File: src/rtl/phase_sequence_monitor.sv
// phase_sequence_monitor
//   Receiving end of the five-phase clock bus. Re-encodes the one-hot phase
//   vector to a stage index, checks the 0->1->2->3->4->0 ordering, locks
//   after LOCK_PERIODS clean periods, and counts completed periods and
//   sequence errors.
//
//   Optional build macro PHASE_MON_HOLD_EN: when defined, a one-hot vector
//   equal to the previously accepted phase (a stalled phase) is legal in
//   ACQUIRE and LOCKED and changes nothing.
//
// Ports
//   CLK          clock, all state on rising edge
//   RST          synchronous reset, active low
//   Phases[4:0]  one-hot phase bus
//   stage_idx    registered index 0..4, 3'b111 when Phases is not one-hot
//   phase_valid  registered: Phases was exactly one-hot
//   locked       high while in LOCKED
//   period_done  pulse on a correct phase 4 while LOCKED
//   seq_err      pulse on a sequence violation while LOCKED
//   instr_cnt    period_done count, wraps
//   err_cnt      seq_err count, saturates
module phase_sequence_monitor #(
    parameter int CNT_W        = 16,
    parameter int ERR_W        = 8,
    parameter int LOCK_PERIODS = 2
) (
    input  logic             CLK,
    input  logic             RST,
    input  logic [4:0]       Phases,
    output logic [2:0]       stage_idx,
    output logic             phase_valid,
    output logic             locked,
    output logic             period_done,
    output logic             seq_err,
    output logic [CNT_W-1:0] instr_cnt,
    output logic [ERR_W-1:0] err_cnt
);

    typedef enum logic [1:0] {S_UNLOCKED, S_ACQUIRE, S_LOCKED, S_ERROR} state_t;

    localparam logic [3:0] LOCK_N = 4'(LOCK_PERIODS);

    state_t           r_state, w_state_nxt;
    logic [2:0]       r_expected, w_exp_nxt;
    logic [3:0]       r_pcnt, w_pcnt_nxt;
    logic [2:0]       r_stage_idx;
    logic             r_phase_valid, r_period_done, r_seq_err;
    logic [CNT_W-1:0] r_instr_cnt;
    logic [ERR_W-1:0] r_err_cnt;

    logic [2:0] w_idx, w_exp_adv;
    logic [3:0] w_pcnt_inc;
    logic       w_valid, w_match, w_hold, w_pdone, w_serr;

    // One-hot decode; anything else (zero or multi-bit) is invalid.
    always_comb begin
        w_valid = 1'b1;
        w_idx   = 3'd7;
        case (Phases)
            5'b00001: w_idx = 3'd0;
            5'b00010: w_idx = 3'd1;
            5'b00100: w_idx = 3'd2;
            5'b01000: w_idx = 3'd3;
            5'b10000: w_idx = 3'd4;
            default:  w_valid = 1'b0;
        endcase
    end

    assign w_match    = w_valid && (w_idx == r_expected);
    assign w_exp_adv  = (r_expected == 3'd4) ? 3'd0 : r_expected + 3'd1;
    assign w_pcnt_inc = r_pcnt + 4'd1;

`ifdef PHASE_MON_HOLD_EN
    // While tracking, the last accepted phase is always the one just before
    // expected, so no separate register is needed for it.
    logic [2:0] w_prev;
    assign w_prev = (r_expected == 3'd0) ? 3'd4 : r_expected - 3'd1;
    assign w_hold = w_valid && (w_idx == w_prev);
`else
    assign w_hold = 1'b0;
`endif

    always_comb begin
        w_state_nxt = r_state;
        w_exp_nxt   = r_expected;
        w_pcnt_nxt  = r_pcnt;
        w_pdone     = 1'b0;
        w_serr      = 1'b0;
        case (r_state)
            S_UNLOCKED, S_ERROR: begin
                if (Phases == 5'b00001) begin
                    w_state_nxt = S_ACQUIRE;
                    w_exp_nxt   = 3'd1;
                    w_pcnt_nxt  = 4'd0;
                end
            end
            S_ACQUIRE: begin
                if (w_match) begin
                    w_exp_nxt = w_exp_adv;
                    if (w_idx == 3'd4) begin
                        w_pcnt_nxt = w_pcnt_inc;
                        if (w_pcnt_inc == LOCK_N)
                            w_state_nxt = S_LOCKED;
                    end
                end else if (!w_hold) begin
                    // Losing the sequence before lock is silent.
                    w_state_nxt = S_UNLOCKED;
                end
            end
            S_LOCKED: begin
                if (w_match) begin
                    w_exp_nxt = w_exp_adv;
                    w_pdone   = (w_idx == 3'd4);
                end else if (!w_hold) begin
                    w_serr      = 1'b1;
                    w_state_nxt = S_ERROR;
                end
            end
            default: w_state_nxt = S_UNLOCKED;
        endcase
    end

    always_ff @(posedge CLK) begin
        if (!RST) begin
            r_state       <= S_UNLOCKED;
            r_expected    <= 3'd0;
            r_pcnt        <= 4'd0;
            r_stage_idx   <= 3'b111;
            r_phase_valid <= 1'b0;
            r_period_done <= 1'b0;
            r_seq_err     <= 1'b0;
            r_instr_cnt   <= '0;
            r_err_cnt     <= '0;
        end else begin
            r_state       <= w_state_nxt;
            r_expected    <= w_exp_nxt;
            r_pcnt        <= w_pcnt_nxt;
            r_stage_idx   <= w_idx;
            r_phase_valid <= w_valid;
            r_period_done <= w_pdone;
            r_seq_err     <= w_serr;
            if (w_pdone)
                r_instr_cnt <= r_instr_cnt + 1'b1;
            if (w_serr && (r_err_cnt != '1))
                r_err_cnt <= r_err_cnt + 1'b1;
        end
    end

    assign stage_idx   = r_stage_idx;
    assign phase_valid = r_phase_valid;
    assign locked      = (r_state == S_LOCKED);
    assign period_done = r_period_done;
    assign seq_err     = r_seq_err;
    assign instr_cnt   = r_instr_cnt;
    assign err_cnt     = r_err_cnt;

endmodule

File: config.mk
export PLATFORM = ihp-sg13g2
export DESIGN_NAME = phase_sequence_monitor
export DESIGN_NICKNAME = d
export VERILOG_FILES = /design/src/rtl/phase_sequence_monitor.sv
export SDC_FILE = /design/constraint.sdc
export NUM_CORES = 1
export LEC_CHECK = 0
export BUFFER_PORTS_ARGS = -buffer_cell sg13g2_buf_2
export CAP_MARGIN = 20
export CORE_UTILIZATION = 45
export CTS_CLUSTER_DIAMETER = 60
export DETAILED_ROUTE_END_ITERATION = 7
export GPL_TIMING_DRIVEN = 0
export HOLD_SLACK_MARGIN = 0.03
export MAX_ROUTING_LAYER = Metal4
export PLACE_DENSITY = 0.7
export SYNTH_ARGS = -nofsm -noshare
export SYNTH_HDL_FRONTEND = slang
export SYNTH_SLANG_ARGS = --single-unit
File: constraint.sdc
create_clock -name CLK -period 2.3 [get_ports CLK]
set_clock_uncertainty 0.1 [all_clocks]
set_input_delay 0.69 -clock CLK [delete_from_list [all_inputs] [get_ports CLK]]
set_output_delay 0.69 -clock CLK [all_outputs]
set_load 0.005 [all_outputs]
==> results.json, run 1 <==
{
  "status": "finished clean",
  "grt_pass1_wl_um": 11900,
  "die_h_um": 130,
  "hold_viol": 0,
  "cts_tree": "built",
  "drt_iter0_markers": 118,
  "clockRootBuffer": "buf_4",
  "period_needed_ps": 2160,
  "antenna_left": 0,
  "area_growth_pct": 19.7,
  "placed_area_mm2": 0.00474,
  "finalSetupViolations": 0,
  "drtPass1Iterations": 4,
  "antenna_cells": 0,
  "vias": 1951,
  "antenna_found_initial": 0,
  "rsz0062_at_grt": "no",
  "drv_fanout": 0,
  "ys_types": 34,
  "metal2Wirelength_um": 3940,
  "nets": 354,
  "fin_crit_sh_pct": 94.0,
  "seq_area_frac_synth_pct": 46.9,
  "die_area_mm2": 0.0169,
  "yosysWarningCount": 1,
  "dpl_worst_slack_ps": -116,
  "critPathLaunchType": "primary input",
  "critPathKind": "in2reg",
  "clkTransAtPathRegs_ps": 40,
  "die_x_um": 130,
  "final_cell_area_mm2": 0.00487,
  "layout-drive-gt1-share_pct": 15.9,
  "post-dp-hpwl_um": 5730,
  "final_core_util_pct": 56.8,
  "synth.area.top_cells": "dfrbpq_1, xor2_1, nor2_1, nand3_1, a21oi_1",
  "synth_top_area_share_pct": 46.9,
  "start_util_pct": 47.5,
  "slew_violations": 0,
  "post-cts-setup-buffers": 0,
  "ioPinCount": 38,
  "maxCapViolations": 0,
  "ir_worst_vdd_mv": 5.60,
  "numCtsBuffers": 9,
  "crit_fanout": 8,
  "required_ps": 2300,
  "synth_area_per_cell_um2": 16.1,
  "grt_pass1_vias": 1951,
  "cts_sinks": 39,
  "tapCellCount": 0,
  "clock_latency_ps": 230,
  "ctsLongestPathBuffers": 2,
  "core-area_mm2": 0.00858,
  "grt-ovfl-total": 0,
  "synth_seq_cells": 39,
  "clock.fmax_ghz": 0.463,
  "synth_area_leader_cell": "dfrbpq_1",
  "worstMarginPinSlew_ps": 365,
  "multi_input_area_mm2": 0.00195,
  "powerDensity_mw_per_mm2": 263,
  "io_buffers": 34,
  "fp-row-count": 24,
  "worstSetupEndpointType": "flop",
  "place.gp.congestion": 0.596,
  "highest_layer": "Metal4",
  "grt_max_degree": 9,
  "hold_ws_ps": 237,
  "p_leak_uw": 0.244,
  "maxSlewHeadroom_pct": 85.5,
  "syn_area_mm2": 0.00407,
  "remaining_drc_errors": 0,
  "wl_metal3_um": 3170,
  "n_fill_cell": 507,
  "hold_class": "reg2reg",
  "wl_um": 7320,
  "regArea_mm2": 0.00191,
  "via_per_inst": 5.64,
  "routedWlPerCell_um": 21.2,
  "worst_ep_arrival_time_ps": 2160,
  "wl_metal4_um": 202,
  "setup_ws_ps": 139,
  "grt_usage_pct": 8.71,
  "htreeDepth": 3,
  "syn_inst": 253
}
==> power by group <==
part           internal (uW)  total (uW)  switching [uW]
combinational           25.6        71.1            45.4
sequential               914         916            1.81
clock                    145         294             150
total                   1080        1280             197
==> cells in the mapped netlist <==
cell,number
mux2_1,6
or4_1,2
buf_1,6
nor4_2,2
or3_2,1
xnor2_1,2
dfrbpq_1,39
buf_4,1
a21oi_2,2
nor4_1,3
nand2b_1,5
or3_1,1
nand3_1,19
nand3b_1,2
tiehi,1
nor2b_1,7
a22oi_1,3
nand2_1,15
buf_8,3
nor3_2,1
a21o_1,4
nor2_1,30
or2_1,2
and3_1,3
nand4_1,12
o21ai_1,9
xor2_1,17
a221oi_1,4
inv_1,14
a21oi_1,15
nor3_1,9
and2_1,11
and4_1,1
or2_2,1
==> critical path, stage by stage <==
cell      delay (ps)
buf_2             60
buf_4             90
buf_1            140
nand2b_1         170
or4_1            260
nor4_2           330
nand4_1          220
xor2_1           130
nor2_1            70
==> layer usage <==
layer   GRT usage (%)  up-vias
Metal4          0.248        0
Metal2           16.2      850
Metal3           9.42       38
Metal5              -        -
Metal1              -     1063
==> final timing paths <==
kind	startpoint	endpoint	slack, ps	cells past startpoint
hold reg to reg	instr_cnt[5]$_SDFFE_PN0P_	instr_cnt[5]$_SDFFE_PN0P_	240	2
setup reg to reg	r_expected[1]$_SDFFE_PN0P_	r_expected[0]$_SDFFE_PN0P_	660	9
hold / removal	instr_cnt[5]$_SDFFE_PN0P_	instr_cnt[5]$_SDFFE_PN0P_	240	2
setup / recovery	Phases[4]	instr_cnt[15]$_SDFFE_PN0P_	140	9
==> cells by family after synthesis <==
| family | synth area share [%] |
|---|---|
| and+or+nand+nor | 28.9 |
| DFF | 46.9 |
| AOI/OAI and AO/OA | 9.53 |
| buffers and inverters | 5.04 |
| xor gates and xnor gates | 6.77 |
| muxes | 2.67 |
| other | 0.178 |
==> placed cells by master (no fill, tap or decap), types with 4 or more instances in the layout <==
cell and count:
nor3_1 9, and2_1 11, a21o_1 4, nand3_1 19, inv_1 15, nand2_1 15
nand2b_1 5, xor2_1 17, nor2_1 30, buf_2 35, buf_4 10, mux2_1 6
o21ai_1 9, a21oi_1 15, a221oi_1 4, nand4_1 12, tiehi 39, nor2b_1 7
dfrbpq_1 39, buf_1 16
==> state kept, by name, summed over array words and instances (netlist names) <==
register     count
r_pcnt           4
err_cnt          8
r_state          2
phase_valid      1
stage_idx        3
instr_cnt       16
period_done      1
r_expected       3
seq_err          1
==> stage by stage <==
step                      TNS [ps]  total power, uW  cells
after floorplan                  0              975    291
after global placement           0              992    325
after detailed placement     -1020              997    336
after CTS                        0             1290    346
after global routing             0             1330    346
final                            0             1280    346
==> layout make-up <==
type                    count  share of cell area [%]
multi-input cells         189                    40.0
flip-flops and latches     39                    39.2
repair buffers             45                    8.00
tie cells                  39                    5.81
clock buffers               9                    2.68
plain buffers              10                    2.64
inverters                  14                    1.56
clock inverters             1                   0.112
==> timing repair <==
action,in CTS,in global routing
hold buffers,0,0
endpoints found under the setup margin,0,3
gates resized for setup,0,1
Power figures use the tool's default switching activity.
==> run 2: changes to the inputs <==
CORE_UTILIZATION = 55   (was 45)
PLACE_DENSITY = 0.79   (was 0.7)
SLEW_MARGIN = 20   (was default)
==> results.json, run 2 (synthesis gave the netlist of run 1 again) <==
{
  "grt_pass1_wl_um": 11900,
  "dpl_worst_slack_ps": -155,
  "powerDensity_mw_per_mm2": 262,
  "grt-ovfl-total": 0,
  "io_buffers": 34,
  "setup_ws_ps": 127,
  "critPathKind": "in2reg",
  "largest_reg_flops": 16,
  "multi_input_area_mm2": 0.00195,
  "remaining_drc_errors": 0,
  "min_from": "err_cnt[6]$_SDFFE_PN0P_",
  "min_path_cells": 2,
  "placed_area_mm2": 0.00474,
  "nets": 356,
  "crit_fanout": 8,
  "antenna_found_initial": 0,
  "critPathLaunchType": "primary input",
  "finalSetupTns_ps": 0,
  "cts_sinks": 39,
  "rsz0062_at_grt": "no",
  "worstSetupEndpointType": "flop",
  "n_fill_cell": 358,
  "maxSlewHeadroom_pct": 86.6,
  "required_ps": 2300,
  "vias": 1983,
  "rrSetupSlack_ps": 640,
  "regArea_mm2": 0.00191,
  "ir_worst_vdd_mv": 3.04,
  "clock_latency_ps": 220,
  "drtPass1Iterations": 4,
  "post-dp-hpwl_um": 5870,
  "via_per_inst": 5.70,
  "ioPinCount": 38,
  "die_h_um": 121,
  "grt_max_degree": 9,
  "clkTransAtPathRegs_ps": 40,
  "wl_metal4_um": 155,
  "grt-busiest-layer": "Metal2",
  "p_leak_uw": 0.159,
  "worstMarginPinSlew_ps": 335,
  "hold_viol": 0,
  "tapCellCount": 0,
  "timing.rr.end": "r_state[0]$_SDFFE_PN0P_",
  "status": "finished clean",
  "final_core_util_pct": 68.8,
  "maxCapViolations": 0,
  "die_area_mm2": 0.0147,
  "grtUsagemetal3_pct": 11.5,
  "hold_class": "reg2reg",
  "numCtsBuffers": 9,
  "worst_ep_arrival_time_ps": 2170,
  "layout_common_cells": "dfrbpq_1, tiehi, buf_2, nor2_1, nand3_1",
  "area_growth_pct": 20.1,
  "htreeDepth": 3,
  "grt_use_metal4_pct": 0,
  "antenna_cells": 0,
  "reg2regPathDepth": 9,
  "grt_usage_pct": 10.2,
  "cts_tree": "built",
  "r2r-start": "r_expected[1]$_SDFFE_PN0P_",
  "clockRootBuffer": "buf_4",
  "use_metal2_pct": 18.5,
  "drt_iter0_markers": 89,
  "wl_metal3_um": 3190,
  "layout-drive-gt1-share_pct": 16.4,
  "clock.fmax_ghz": 0.460,
  "routedWlPerCell_um": 21.4,
  "ctsLongestPathBuffers": 2,
  "fin_crit_sh_pct": 94.5,
  "place.gp.congestion": 0.598,
  "slew_violations": 0,
  "hold-path-endpoint": "err_cnt[6]$_SDFFE_PN0P_",
  "wl_um": 7450,
  "finalSetupViolations": 0,
  "grt_pass1_vias": 1991,
  "holdBufCountCts": 0,
  "start_util_pct": 57.3,
  "die_x_um": 121,
  "drv_fanout": 0,
  "metal2Wirelength_um": 4110,
  "antenna_left": 0,
  "final_cell_area_mm2": 0.00489,
  "period_needed_ps": 2170,
  "fp-row-count": 22,
  "core-area_mm2": 0.00711
}
==> run 2: cell types whose count changed in the layout (fill, tap and decap cells not counted) <==
cell | before | now
buf_2 | 35 | 37
==> run 2: power by group <==
part | internal, uW | total [uW] | switching [uW]
logic | 26.1 | 72.7 | 46.6
clock network | 145 | 292 | 148
registers | 914 | 916 | 1.82
total | 1080 | 1280 | 196
==> run 2: worst max-delay path, stage by stage <==
cell	delay [ps]
buf_2	60
buf_4	90
buf_1	140
nor2b_1	190
a21oi_1	110
nor4_2	190
buf_1	210
a21oi_1	170
nor3_1	140
mux2_1	190
==> run 2: metal layers <==
layer / vias up / share of wire (%)
Metal1: 1066 / -
Metal2: 881 / 55
Metal3: 36 / 43
Metal4: 0 / 2.1
Metal5: - / 0
==> run 2: how the worst max path moves through the flow <==
stage                                         end  slack [ps]       from
final                      r_pcnt[1]$_SDFFE_PN0P_         130  Phases[4]
after global routing       r_pcnt[1]$_SDFFE_PN0P_          40  Phases[4]
after CTS                 r_state[0]$_SDFFE_PN0P_          60  Phases[4]
after detailed placement  r_state[0]$_SDFFE_PN0P_        -160  Phases[4]
after global placement    err_cnt[1]$_SDFFE_PN0P_          20  Phases[4]
after floorplan            r_pcnt[3]$_SDFFE_PN0P_         310  Phases[1]
==> run 2: area by class of cell <==
type,count,area share [%]
repair buffers,47,8.31
plain buffers,10,2.67
clock inverters,1,0.111
multi-input cells,189,39.8
tie cells,39,5.79
flip-flops and latches,39,39.1
clock buffers,9,2.67
inverters,14,1.56
==> run 2: through the flow <==
stage               total power, uW  hold WS [ps]  instances
finish                         1280           242        348
global route                   1320           259        348
CTS                            1290           239        346
detailed placement              997           228        336
global placement                992           224        325
floorplan                       975           199        291
==> run 2: timing repair <==
action | in CTS | in global routing
resized for setup | 0 | 2
setup buffers | 0 | 2
endpoints found under the setup margin | 0 | 4
